**src/rtl/mux3_rr_arbiter.sv**
```systemverilog
// Round-robin arbiter for three requesters sharing one 3-to-1 mux-selected resource.
// It issues a registered one-hot grant with a bounded hold and forces rotation under contention.
module mux3_rr_arbiter #(
  parameter int MAX_HOLD = 4,
  parameter int CNT_W    = 4
) (
  input  logic       clk_i,
  input  logic       rst_i,
  input  logic [2:0] req_i,
  output logic [2:0] grant_o,
  output logic [1:0] select_o,
  output logic       valid_o,
  output logic       preempt_o
);

  typedef enum logic {
    ST_IDLE  = 1'b0,
    ST_GRANT = 1'b1
  } state_t;

  state_t           state_q, state_d;
  logic [2:0]       grant_q, grant_d;
  logic [1:0]       ptr_q, ptr_d;
  logic [CNT_W-1:0] cnt_q, cnt_d;
  logic             preempt_q, preempt_d;

  logic [1:0]       holder;
  logic [2:0]       others;
  logic [1:0]       pick_idle;
  logic [1:0]       pick_next;
  logic             hold_expired;

  function automatic logic [1:0] inc3(input logic [1:0] x);
    inc3 = (x == 2'd2) ? 2'd0 : x + 2'd1;
  endfunction

  // First set bit of vec, scanning start, start+1, start+2 (mod 3).
  function automatic logic [1:0] scan3(input logic [1:0] start, input logic [2:0] vec);
    logic [1:0] i0, i1, i2;
    i0 = start;
    i1 = inc3(i0);
    i2 = inc3(i1);
    if (vec[i0])      scan3 = i0;
    else if (vec[i1]) scan3 = i1;
    else              scan3 = i2;
  endfunction

  function automatic logic [1:0] enc3(input logic [2:0] oh);
    case (oh)
      3'b010:  enc3 = 2'b01;
      3'b100:  enc3 = 2'b10;
      default: enc3 = 2'b00;
    endcase
  endfunction

  function automatic logic [2:0] dec3(input logic [1:0] idx);
    dec3 = 3'b001 << idx;
  endfunction

  assign holder       = enc3(grant_q);
  assign others       = req_i & ~grant_q;
  assign pick_idle    = scan3(ptr_q, req_i);
  assign pick_next    = scan3(inc3(holder), others);
  assign hold_expired = (cnt_q == CNT_W'(MAX_HOLD));

  always_ff @(posedge clk_i or negedge rst_i) begin
    if (!rst_i) begin
      state_q   <= ST_IDLE;
      grant_q   <= 3'b000;
      ptr_q     <= 2'd0;
      cnt_q     <= '0;
      preempt_q <= 1'b0;
    end else begin
      state_q   <= state_d;
      grant_q   <= grant_d;
      ptr_q     <= ptr_d;
      cnt_q     <= cnt_d;
      preempt_q <= preempt_d;
    end
  end

  always_comb begin
    state_d   = state_q;
    grant_d   = grant_q;
    ptr_d     = ptr_q;
    cnt_d     = cnt_q;
    preempt_d = 1'b0;
    case (state_q)
      ST_IDLE: begin
        cnt_d = '0;
        if (req_i != 3'b000) begin
          state_d = ST_GRANT;
          grant_d = dec3(pick_idle);
          ptr_d   = inc3(pick_idle);
          cnt_d   = CNT_W'(1);
        end
      end
      ST_GRANT: begin
        if (!req_i[holder]) begin
          if (others != 3'b000) begin
            grant_d = dec3(pick_next);
            ptr_d   = inc3(pick_next);
            cnt_d   = CNT_W'(1);
          end else begin
            state_d = ST_IDLE;
            grant_d = 3'b000;
            cnt_d   = '0;
          end
        end else if (hold_expired && (others != 3'b000)) begin
          // Forced rotation: the holder still wants the resource but someone is waiting.
          grant_d   = dec3(pick_next);
          ptr_d     = inc3(pick_next);
          cnt_d     = CNT_W'(1);
          preempt_d = 1'b1;
        end else if (!hold_expired) begin
          cnt_d = cnt_q + CNT_W'(1);
        end
      end
      default: begin
        state_d = ST_IDLE;
        grant_d = 3'b000;
        cnt_d   = '0;
      end
    endcase
  end

  assign grant_o   = grant_q;
  assign select_o  = enc3(grant_q);
  assign valid_o   = |grant_q;
  assign preempt_o = preempt_q;

endmodule

```
**config.mk**
```make
export PLATFORM = ihp-sg13g2
export DESIGN_NAME = mux3_rr_arbiter
export DESIGN_NICKNAME = d
export VERILOG_FILES = /design/src/rtl/mux3_rr_arbiter.sv
export SDC_FILE = /design/constraint.sdc
export NUM_CORES = 1
export LEC_CHECK = 0
export BUFFER_PORTS_ARGS = -buffer_cell sg13g2_buf_2
export CELL_PAD_IN_SITES_DETAIL_PLACEMENT = 2
export CELL_PAD_IN_SITES_GLOBAL_PLACEMENT = 2
export CORE_UTILIZATION = 32
export CTS_CLUSTER_DIAMETER = 200
export DETAILED_ROUTE_END_ITERATION = 10
export PLACE_DENSITY = 0.81
export SLEW_MARGIN = 0
export SYNTH_ARGS = -nofsm -noshare
export SYNTH_HDL_FRONTEND = slang
export SYNTH_SLANG_ARGS = --single-unit
```
**constraint.sdc**
```tcl
create_clock -name clk_i -period 1 [get_ports clk_i]
set_input_delay 0.15 -clock clk_i [delete_from_list [all_inputs] [get_ports clk_i]]
set_output_delay 0.15 -clock clk_i [all_outputs]
set_load 0.01 [all_outputs]
```
## After elaboration in Yosys (flattened, before gate mapping)

Index checks and enable logic that the tools add are counted.

- Word-level logic and storage cells: 88
- Register bits: 11

- Shifts and indexed selects: 2
- Bitwise gates (word level): 3
- Eq/ne operators: 14
- Reduce and logical (&&, ||, !) cells: 6
- Magnitude comparators: 5
- Multiplexer cells: 45
- $add $sub $neg: 8

Operators by type and width:

| operator | count |
|---|---|
| two-way mux 2 bit | 15 |
| < comparator 2 x 3 -> 1 bit (second input constant) | 5 |
| adder 2 x 1 -> 2 bit (second input constant) | 7 |
| == test 2 bit (second input constant) | 7 |
| two-way mux 1 bit | 13 |
| two-way mux 3 bit | 4 |
| two-way mux 4 bit | 3 |
| binary-select mux 1 bit (select 2 bit) | 5 |
| one-hot mux 2 bit (2 select lines) | 2 |
| one-hot mux 4 bit (2 select lines) | 1 |
| one-hot mux 3 bit (2 select lines) | 1 |
| nonzero test 3 bit | 2 |
| << shifter 1 x 2 -> 3 bit (first input constant) | 2 |
| adder 4 x 1 -> 4 bit (second input constant) | 1 |
| == test 4 x 3 -> 1 bit (second input constant) | 1 |
| inequality test 4 x 3 -> 1 bit (second input constant) | 1 |
| bitwise AND 3 bit | 1 |
| == test 3 x 2 -> 1 bit (second input constant) | 1 |
| == test 3 bit (second input constant) | 1 |
| inequality test 3 x 1 -> 1 bit (second input constant) | 1 |
| inequality test 3 x 2 -> 1 bit (second input constant) | 1 |
| NOT 3 bit | 1 |
| AND reduction 3 bit | 1 |
| OR reduction 3 bit | 1 |
| 5 further kinds | 5 |

## Logic depth before layout (Yosys ltp)

Gate-level depths: netlist (run 1).

- Word-level depth: 15
- Gate-level depth with buffers: 7
- Gate-level depth less buffers: 6

## Least setup slack after synthesis (run 1)

No wires, ideal clock.

- Kind: reg2reg
- Start point: reg grant_q[1] (netlist: grant_o[1])
- End point: reg ptr_q[0]
- Library setup time: 0.119 ns
- Data arrival time: 1.066 ns
- Cell stages (with the launch flop): 8
- Data required time: 0.881 ns
- Setup slack: -0.185 ns
- Period minus slack after synthesis: 1.185 ns
- Path through: dfrbpq_1 > buf_8 > or2_1 > o21ai_1 > a221oi_1 > nand2_2 > and4_1 > a21o_1

- Word-level cells in the longest chain between the ends: 15

RTL lines:

| what | RTL line | source |
|---|---|---|
| start, declared | 22 | `logic [2:0] grant_q, grant_d;` |
| start signal, assigned | 75 | `grant_q <= grant_d;` |
| == test 3 bit or == test 3 x 2 -> 1 bit (tied branches) | 49 | `case (oh)` |
| one-hot mux 2 bit (2 select lines) | 49 |  |
| adder 2 x 1 -> 2 bit or == test 2 bit (tied branches) | 34 | `inc3 = (x == 2'd2) ? 2'd0 : x + 2'd1;` |
| two-way mux 2 bit | 34 |  |
| adder 2 x 1 -> 2 bit or == test 2 bit (tied branches) | 34 |  |
| two-way mux 2 bit | 34 |  |
| adder 2 x 1 -> 2 bit (tied with other cells) | 34 |  |
| two-way mux 2 bit or two-way mux 1 bit (tied branches) | 34, 44 |  |
| two-way mux 2 bit | 44 | `else if (vec[i1]) scan3 = i1;` |
| two-way mux 2 bit | 43 | `if (vec[i0]) scan3 = i0;` |
| adder 2 x 1 -> 2 bit or == test 2 bit (tied branches) | 34 |  |
| two-way mux 2 bit | 34 |  |
| two-way mux 2 bit, on equally long branches | 100, 109 |  |
| two-way mux 2 bit | 99 | `if (!req_i[holder]) begin` |
| one-hot mux 2 bit (2 select lines) | 88 | `case (state_q)` |
| end signal, assigned | 76 | `ptr_q <= ptr_d;` |
| end, declared | 23 | `logic [1:0] ptr_q, ptr_d;` |

Several ways; a longest one is shown, not always the timed one. The select of a mux whose other input is x is not followed.
A chain may end at the register's enable or synchronous reset.

## Worst setup path in the final report (run 1)

- Start point: reg grant_q[0] (netlist: grant_o[0])
- End point: out select_o[1]

- Word-level cells in the longest chain between the ends: 2

RTL lines:

| what | RTL line | source |
|---|---|---|
| == test 3 bit or == test 3 x 2 -> 1 bit (tied branches) | 49 |  |
| one-hot mux 2 bit (2 select lines) * | 49 |  |
| end, declared | 11 | `output logic [1:0] select_o,` |

Mark *: on every way between the ends. The rest lies on a longest branch, timed or not.

==> results of run 1 <==
## synth_stat cells
library cell	n	area share, %
a21o_1	4	3.6
a21oi_1	7	4.6
a21oi_2	1	1.0
a221oi_1	3	3.1
a22oi_1	3	2.3
and2_1	3	2.0
and4_1	2	2.1
buf_1	1	0.52
buf_4	2	2.1
buf_8	1	1.7
dfrbpq_1	11	39
inv_1	8	3.1
mux2_1	2	2.6
nand2_1	5	2.6
nand2_2	1	0.78
nand2b_1	10	6.5
nand3_1	2	1.3
nand4_1	1	0.78
nor2_1	8	4.2
nor2b_1	3	2.0
nor3_1	3	2.0
nor4_1	2	1.6
o21ai_1	7	4.6
or2_1	2	1.3
or3_1	1	0.91
xnor2_1	2	2.1
xor2_1	2	2.1
## metal layers
layer	GRT usage [%]	vias to the layer above	part of all wire, %
Metal1	-	448	-
Metal2	16.12	482	58
Metal3	6.948	39	36
Metal4	0	0	5.9
Metal5	0	-	0
## state kept, by name, indices dropped and copies added (netlist names)
name / cells
cnt_q: 4
grant_o: 3
preempt_o: 1
ptr_q: 2
state_q: 1
## stage by stage
| stage | cell area, um2 | hold WS [ns] | total power, mW |
|---|---|---|---|
| finish | 1862 | 0.2228 | 2.429 |
| global route | 1862 | 0.2227 | 2.587 |
| CTS | 1780 | 0.2211 | 2.246 |
| detailed placement | 1720 | 0.3294 | 2.043 |
| global placement | 1720 | 0.3224 | 1.942 |
| floorplan | 1395 | 0.2470 | 1.593 |
## path summary, 6_finish.rpt
kind	cells after the start	end	startpoint	slack, ns
worst min register to register	2	ptr_q[1]	ptr_q[1]	0.35
min in group clk_i	2	ptr_q[1]	ptr_q[1]	0.35
max in group asynchronous	2	state_q	rst_i	0.59
worst min-delay path	1	cnt_q[0]	rst_i	0.22
worst max-delay path	7	select_o[1]	grant_o[0]	-0.19
worst max register to register	8	grant_o[0]	grant_o[0]	-0.17
## cell families after synthesis
group                  count (synthesis)  share of synthesized area [%]
AO/OA/AOI/OAI                         25                          19.26
buffers and inverters                 12                          7.422
multiplexers                           2                          2.604
XOR/XNOR                               4                          4.167
flip-flops                            11                          38.68
AND/OR/NAND/NOR                       43                          27.87
## power groups by stage
stage | Clock, mW | Sequential (mW) | Combinational [mW]
6_report | 0.177 | 0.929 | 1.32
3_5_place_dp | 0 | 0.928 | 1.11
4_1_cts | 0.176 | 0.919 | 1.15
3_3_place_gp | 0 | 0.918 | 1.02
5_1_grt | 0.194 | 0.942 | 1.45
2_1_floorplan | 0 | 0.909 | 0.684
## what timing repair did
item,4_1_cts,5_1_grt
gates resized for setup,6,10
setup buffers,1,3
endpoints found under the hold margin,0,0
gates cloned,0,0
setup endpoints to repair,12,12
pin swaps,3,6
hold buffers,0,0
## layout make-up
class	instances	share of cell area, %
Multi-Input combinational cell	74	42.50
Inverter	8	2.339
Timing Repair Buffer	53	24.17
Sequential cell	11	29.24
Clock buffer	3	1.462
Clock inverter	1	0.2924
==> impl_metrics.json, run 1 <==
{
  "cts.clk_slew.worst_paths_ns": 0.08,
  "grt_pass1_wl_mm": 6.141,
  "leakagePower_nw": 150.4,
  "clockRootBuffer": "buf_2",
  "p_switching_mw": 0.9070,
  "worst_pin_slew_ns": 0.2701,
  "critPathRequiredTime_ns": 0.85,
  "ys_seq_area_share_pct": 38.68,
  "rsz0062_at_grt": "true",
  "die_h_um": 101.0,
  "intPower_mw": 1.522,
  "die-area_um2": 10200,
  "grt_usage_pct": 5.436,
  "multi_input_area_um2": 791.1,
  "drive_gt1_share_pct": 24.00,
  "clk_latency_ns": 0.19,
  "pwr-share-seq_pct": 38.2,
  "clkPwrFrac_pct": 7.3,
  "wirelength_mm": 4.561,
  "ys_ff_latch": 11,
  "cts_sinks": 11,
  "fmax_ghz": 0.8395,
  "crit_slowest_cell": "dfrbpq_2",
  "crit_top_cell": "buf_2",
  "drv_slew": 0,
  "boundaryPins": 12,
  "synth_area_um2": 1393,
  "slew_headroom_pct": 89.23,
  "hpwl_mm": 3.144,
  "power_density_nw_per_um2": 1305,
  "seqCellArea_um2": 544.3,
  "wl_per_cell_um": 30.41,
  "drv_cap": 0,
  "nets": 156,
  "drv_fanout": 0,
  "gp_congestion": 0.4642,
  "grt_pass1_vias": 933,
  "place_ws_ns": -0.1513,
  "metal3_length_mm": 1.636,
  "netlist_instances": 97,
  "clock_skew_ns": 0.01150,
  "antennaDiodeCount": 0,
  "cts_buffers": 3,
  "syn_nets": 102,
  "worst_setup_path_start_kind": "register",
  "rows": 17,
  "synth.distinct_cells": 27,
  "final_util_pct": 44.38,
  "metal4WireLength_um": 268,
  "antenna_found_initial": 0,
  "final_cell_mix": "buf_1 (33), buf_2 (21), nand2b_1 (10)",
  "failed_checks": "setup timing",
  "avgViaCountPerCell": 6.460,
  "setup_ws_ns": -0.1913,
  "cp_top_family": "buffers and inverters",
  "cts_tree": "built",
  "drt_iter0_markers": 68,
  "area_delta_synth_final_pct": 33.59,
  "hold_class": "in2async",
  "numPortBuffers": 11,
  "synth.avg_cell_area_um2": 14.37,
  "cp_cell_sequence": "buf_1 -> buf_8 -> buf_2 -> nor2_2 -> buf_2 -> and2_1 -> buf_2",
  "cts_buffer_depth": 2,
  "dp.cells": 142,
  "path_max_fanout": 5,
  "stdcell_count": 150,
  "finalSetupViolations": 12,
  "fin_crit_sh_pct": 119.1,
  "critPathMaxStageDelay_ns": 0.23,
  "die_x_um": 101.0,
  "status": "finished with violations",
  "metal2_length_mm": 2.656,
  "ir_drop_v": 0.007587,
  "swShare_pct": 37.34,
  "critPathArrivalTime_ns": 1.04,
  "dr_total_vias": 969,
  "setup_tns_ns": -1.644,
  "grt_start_max_net_pins": 9,
  "final_common_cell": "buf_1",
  "drt.antenna.violating_nets": 0,
  "taps": 0,
  "fill_cells": 304,
  "path_class": "reg2out",
  "pwr-share-comb_pct": 54.5,
  "overflow": 0,
  "finalHoldViolCount": 0,
  "drc_errors": 0,
  "core_area_um2": 4195,
  "post-route-min-period_ns": 1.191,
  "start_util_pct": 33.22,
  "worstSetupEndpointType": "output pin",
  "cp_num_buf_inv": 5,
  "cts_max_level": 1,
  "yosysWarnings": 1,
  "first_pass_iters": 4
}
No activity file was read; power rests on OpenSTA's default activity.
==> inputs of run 2 (changes only) <==
--- a/config.mk
+++ b/config.mk
@@ -5,12 +5,12 @@
 export SDC_FILE = /design/constraint.sdc
 export NUM_CORES = 1
 export LEC_CHECK = 0
-export BUFFER_PORTS_ARGS = -buffer_cell sg13g2_buf_2
 export CELL_PAD_IN_SITES_DETAIL_PLACEMENT = 2
 export CELL_PAD_IN_SITES_GLOBAL_PLACEMENT = 2
-export CORE_UTILIZATION = 32
+export CORE_UTILIZATION = 35
 export CTS_CLUSTER_DIAMETER = 200
 export DETAILED_ROUTE_END_ITERATION = 10
+export DONT_BUFFER_PORTS = 1
 export PLACE_DENSITY = 0.81
 export SLEW_MARGIN = 0
 export SYNTH_ARGS = -nofsm -noshare
==> run 2 against run 1 <==
Net effect: the run still ends with setup timing unresolved; highest routed layer unchanged; sequential power about the same; first-iteration DRC count down 25%; final cell count down 12%; critical path type is now reg2reg; global-route usage up 0.32 points; fmax up 2.6%; clock-buffer cell count unchanged; via count down 16%.
==> impl_metrics.json, run 2 (same netlist as run 1, synthesis figures left out) <==
{
  "status": "finished with violations",
  "failed_checks": "setup timing",
  "largest_reg_flops": 4,
  "critPathArrivalTime_ns": 1.19,
  "avgViaCountPerCell": 6.167,
  "worst_setup_path_start_kind": "register",
  "drc_errors": 0,
  "path_class": "reg2reg",
  "setup_tns_ns": -1.333,
  "hpwl_mm": 2.574,
  "drt_iter0_markers": 51,
  "cts_buffer_depth": 2,
  "ir_drop_v": 0.006287,
  "drv_slew": 0,
  "final_common_cell": "buf_1",
  "cts_max_level": 1,
  "drive_gt1_share_pct": 21.21,
  "core_area_um2": 3774,
  "worstSetupEndpointType": "register",
  "numPortBuffers": 0,
  "clockRootBuffer": "buf_2",
  "nets": 138,
  "rsz0062_at_grt": "true",
  "slew_headroom_pct": 89.72,
  "cts_buffers": 3,
  "fmax_ghz": 0.8615,
  "worst_pin_slew_ns": 0.2577,
  "rows": 16,
  "clk_latency_ns": 0.17,
  "wl_per_cell_um": 28.95,
  "place_ws_ns": -0.09900,
  "power_mw": 2.301,
  "final_util_pct": 45.63,
  "drv_cap": 0,
  "boundaryPins": 12,
  "grt_start_max_net_pins": 12,
  "power_density_nw_per_um2": 1337,
  "leakagePower_nw": 133.6,
  "fill_cells": 258,
  "overflow": 0,
  "die_x_um": 98.10,
  "path_max_fanout": 6,
  "metal4WireLength_um": 51,
  "first_pass_iters": 4,
  "die-area_um2": 9623,
  "dr_total_vias": 814,
  "regMostFlops": "cnt_q",
  "grt_pass1_wl_mm": 5.940,
  "holdWs_ns": 0.06497,
  "start_util_pct": 36.92,
  "grt_pass1_vias": 879,
  "taps": 0,
  "finalSetupViolations": 10,
  "drt.antenna.violating_nets": 0,
  "antenna_found_initial": 0,
  "final_cell_mix": "buf_1 (27), nand2b_1 (10), buf_2 (10)",
  "cts_sinks": 11,
  "drv_fanout": 0,
  "gp_congestion": 0.4412,
  "post-route-min-period_ns": 1.161,
  "antennaDiodeCount": 0,
  "cts.clk_slew.worst_paths_ns": 0.07,
  "die_h_um": 98.10,
  "metal2_length_mm": 2.352,
  "setup_ws_ns": -0.1608,
  "finalHoldViolCount": 0,
  "cts_hold_buf": 0,
  "area_delta_synth_final_pct": 23.57,
  "wirelength_mm": 3.821,
  "grt_usage_pct": 5.756,
  "metal3_length_mm": 1.418,
  "clock_skew_ns": 0.009197,
  "ff2ff_path_depth": 7,
  "critPathRequiredTime_ns": 1.03,
  "hold_class": "in2async",
  "fin_crit_sh_pct": 116.1,
  "cts_tree": "built"
}
## run 2: report_power, final
group	switching, mW	internal [mW]	total [mW]
registers	0.113	0.819	0.931
clock network	0.100	0.0632	0.164
logic	0.624	0.582	1.21
## run 2: what timing repair did
| item | 4_1_cts | 5_1_grt |
|---|---|---|
| gates resized for setup | 7 | 13 |
| endpoints found under the setup margin | 11 | 12 |
| pin swaps | 6 | 8 |
| setup buffers | 8 | 5 |
## run 2: per-layer routing
layer	track usage, %	vias to the layer above	share of wire, %
Metal4	0	0	1.3
Metal5	0	-	0
Metal3	7.427	11	37
Metal2	16.88	389	62
Metal1	-	414	-
## run 2: final cells by class
class,count,area (um2),area share [%]
multi-input combinational,74,818.3,47.52
sequential,11,544.3,31.61
clock inverter,1,5.443,0.3161
clock buffer,3,27.22,1.581
timing repair buffer,35,283.0,16.44
inverter,8,43.55,2.529
## run 2: worst max-delay path, cell delays in order, from the launching register on
cell and delay, ns:
dfrbpq_2 0.22, nand2b_1 0.11, o21ai_1 0.14, a221oi_1 0.11, buf_2 0.12, buf_1 0.09, buf_8 0.08, a221oi_1 0.15
## run 2: final timing paths
| check | slack, ns | to | from |
|---|---|---|---|
| min in group clk_i | 0.20 | grant_o[2] | req_i[2] |
| hold / removal | 0.06 | ptr_q[0] | rst_i |
| hold reg to reg | 0.35 | ptr_q[1] | ptr_q[1] |
| max in group asynchronous | 0.90 | cnt_q[1] | rst_i |
| setup reg to reg | -0.16 | cnt_q[0] | grant_o[0] |
| setup / recovery | -0.16 | cnt_q[0] | grant_o[0] |
## run 2: per-stage QoR
stage	instances	area, um2
CTS	132	1684
finish	132	1722
floorplan	97	1395
detailed placement	120	1546
global placement	120	1546
global route	132	1722
==> inputs of run 3 (changes only) <==
==> config.mk (replaced) <==
export PLATFORM = ihp-sg13g2
export DESIGN_NAME = mux3_rr_arbiter
export DESIGN_NICKNAME = d
export VERILOG_FILES = /design/src/rtl/mux3_rr_arbiter.sv
export SDC_FILE = /design/constraint.sdc
export NUM_CORES = 1
export LEC_CHECK = 0
export CELL_PAD_IN_SITES_DETAIL_PLACEMENT = 1
export CELL_PAD_IN_SITES_GLOBAL_PLACEMENT = 1
export CORE_AREA = 18 18 81 84
export CTS_CLUSTER_DIAMETER = 200
export DETAILED_ROUTE_END_ITERATION = 10
export DIE_AREA = 0 0 99 102
export DONT_BUFFER_PORTS = 1
export PLACE_DENSITY = 0.7
export SLEW_MARGIN = 0
export SYNTH_ARGS = -nofsm -noshare
export SYNTH_HDL_FRONTEND = slang
export SYNTH_SLANG_ARGS = --single-unit
==> run 3 against run 2 <==
Net effect: the run still ends with setup timing unresolved; highest routed layer unchanged; critical path type unchanged; critical endpoint is now ptr_q[0]; first-iteration DRC count increased by 63%; core utilization is 4.0 points lower; final area shrank 3.1%; sequential power is 2% lower.
==> impl_metrics.json, run 3 (same netlist as run 1, synthesis figures left out) <==
{
  "worst_pin_slew_ns": 0.2291,
  "cts_max_level": 1,
  "die-area_um2": 10100,
  "first_pass_iters": 4,
  "drive_gt1_share_pct": 21.09,
  "antennaDiodeCount": 0,
  "grt_pass1_vias": 799,
  "dr_total_vias": 791,
  "intPower_mw": 1.407,
  "cts_buffers": 3,
  "critPathArrivalTime_ns": 1.12,
  "grt_pass1_wl_mm": 4.982,
  "core_area_um2": 4010,
  "path_class": "reg2reg",
  "grtUsagemetal2_pct": 12.69,
  "clk_latency_ns": 0.17,
  "setup_tns_ns": -0.2711,
  "final_common_cell": "buf_1",
  "cts_tree": "built",
  "drv_slew": 0,
  "wl_per_cell_um": 24.52,
  "rsz0062_at_grt": "true",
  "fmax_ghz": 0.9457,
  "die_x_um": 99,
  "use_metal4_pct": 0,
  "hpwl_mm": 2.395,
  "worstSetupEndpointType": "register",
  "leakagePower_nw": 138.5,
  "cts_buffer_depth": 2,
  "stdcell_area_um2": 1669,
  "critPathMaxStageDelay_ns": 0.23,
  "critPathRequiredTime_ns": 1.06,
  "dp.cells": 119,
  "grt_usage_pct": 4.433,
  "stdcell_count": 128,
  "largest_reg_flops": 4,
  "numPortBuffers": 0,
  "drv_cap": 0,
  "boundaryPins": 12,
  "drt_iter0_markers": 83,
  "cp_cell_sequence": "buf_2 -> xor2_1 -> a21oi_1 -> a21oi_1 -> o21ai_1 -> and4_1 -> a21o_1",
  "cp_top_family": "compound AO/OA/AOI/OAI gates",
  "p_switching_mw": 0.7558,
  "clkPwrFrac_pct": 7.5,
  "slew_headroom_pct": 90.86,
  "cts.clk_slew.worst_paths_ns": 0.07,
  "top_usage_layer": "Metal2",
  "ir_drop_v": 0.007826,
  "finalSetupViolations": 9,
  "cts_hold_buf": 0,
  "cp_num_cells": 7,
  "drv_fanout": 0,
  "antenna_found_initial": 0,
  "dpl_cell_area_um2": 1531,
  "pwr-share-comb_pct": 50.3,
  "gr-usage-metal3_pct": 5.760,
  "setup_ws_ns": -0.05738,
  "clockRootBuffer": "buf_2",
  "overflow": 0,
  "drc_errors": 0,
  "gp_congestion": 0.4355,
  "area_delta_synth_final_pct": 19.79,
  "drt.antenna.violating_nets": 0,
  "crit_slowest_cell": "dfrbpq_2",
  "cp_num_buf_inv": 1,
  "pwr-share-seq_pct": 42.2,
  "taps": 0,
  "start_util_pct": 34.75,
  "ff2ff_path_depth": 7,
  "power_density_nw_per_um2": 1296,
  "final_cell_mix": "buf_1 (23), nand2b_1 (10), buf_2 (10)",
  "fin_crit_sh_pct": 105.7,
  "status": "finished with violations",
  "failed_checks": "setup timing",
  "worst_setup_path_start_kind": "register",
  "die_h_um": 102,
  "swShare_pct": 34.94,
  "clock_skew_ns": 0.009892,
  "crit_top_cell": "a21oi_1",
  "final_util_pct": 41.63,
  "rows": 17,
  "hold_class": "in2async",
  "post-route-min-period_ns": 1.057,
  "cts_sinks": 11,
  "holdWs_ns": 0.06655,
  "avgViaCountPerCell": 6.180,
  "finalHoldViolCount": 0,
  "regMostFlops": "cnt_q",
  "grt_start_max_net_pins": 12,
  "nets": 134,
  "wirelength_mm": 3.138,
  "path_max_fanout": 7
}
[run 3: path summary, 6_finish.rpt]
path                             from    endpoint  slack (ns)
hold reg to reg              ptr_q[1]    ptr_q[1]        0.35
min in group clk_i           req_i[2]  grant_o[2]        0.19
setup reg to reg           grant_o[1]    ptr_q[0]       -0.06
max in group asynchronous       rst_i    cnt_q[0]        0.90
setup / recovery           grant_o[1]    ptr_q[0]       -0.06
hold / removal                  rst_i  grant_o[1]        0.07
[run 3: what timing repair did]
item                       4_1_cts  5_1_grt
setup buffers                    3        2
pin swaps                        5        5
resized for setup                8       10
setup endpoints to repair       10       13
[run 3: area by class of cell]
class	instances	area, um2
multi-input combinational	74	802.0
timing repair buffer	31	244.9
sequential	11	544.3
inverter	8	45.36
fill	309	2341
clock buffer	3	27.22
clock inverter	1	5.443
[run 3: routing by layer]
metal	wire length [um]	vias up
Metal5	0	-
Metal4	63	0
Metal3	1223	12
Metal2	1851	374
Metal1	-	405
[run 3: worst register-to-register path, stage delays in order (launching register included)]
cell and delay (ns):
dfrbpq_2 0.23, buf_2 0.09, xor2_1 0.10, a21oi_1 0.08, a21oi_1 0.05, o21ai_1 0.13
and4_1 0.20, a21o_1 0.08
[run 3: metrics by stage]
| step | setup WS, ns | power (mW) |
|---|---|---|
| 2_1_floorplan | -0.1581 | 1.593 |
| 3_3_place_gp | -0.03041 | 1.840 |
| 3_5_place_dp | -0.06365 | 1.882 |
| 4_1_cts | -0.06575 | 2.099 |
| 5_1_grt | -0.1488 | 2.333 |
| 6_report | -0.05738 | 2.163 |
[run 3: power by group through the flow]
stage / Sequential, mW / Clock [mW] / Combinational (mW)
2_1_floorplan: 0.909 / 0 / 0.684
3_3_place_gp: 0.908 / 0 / 0.932
3_5_place_dp: 0.919 / 0 / 0.964
4_1_cts: 0.908 / 0.168 / 1.02
5_1_grt: 0.930 / 0.190 / 1.21
6_report: 0.913 / 0.163 / 1.09
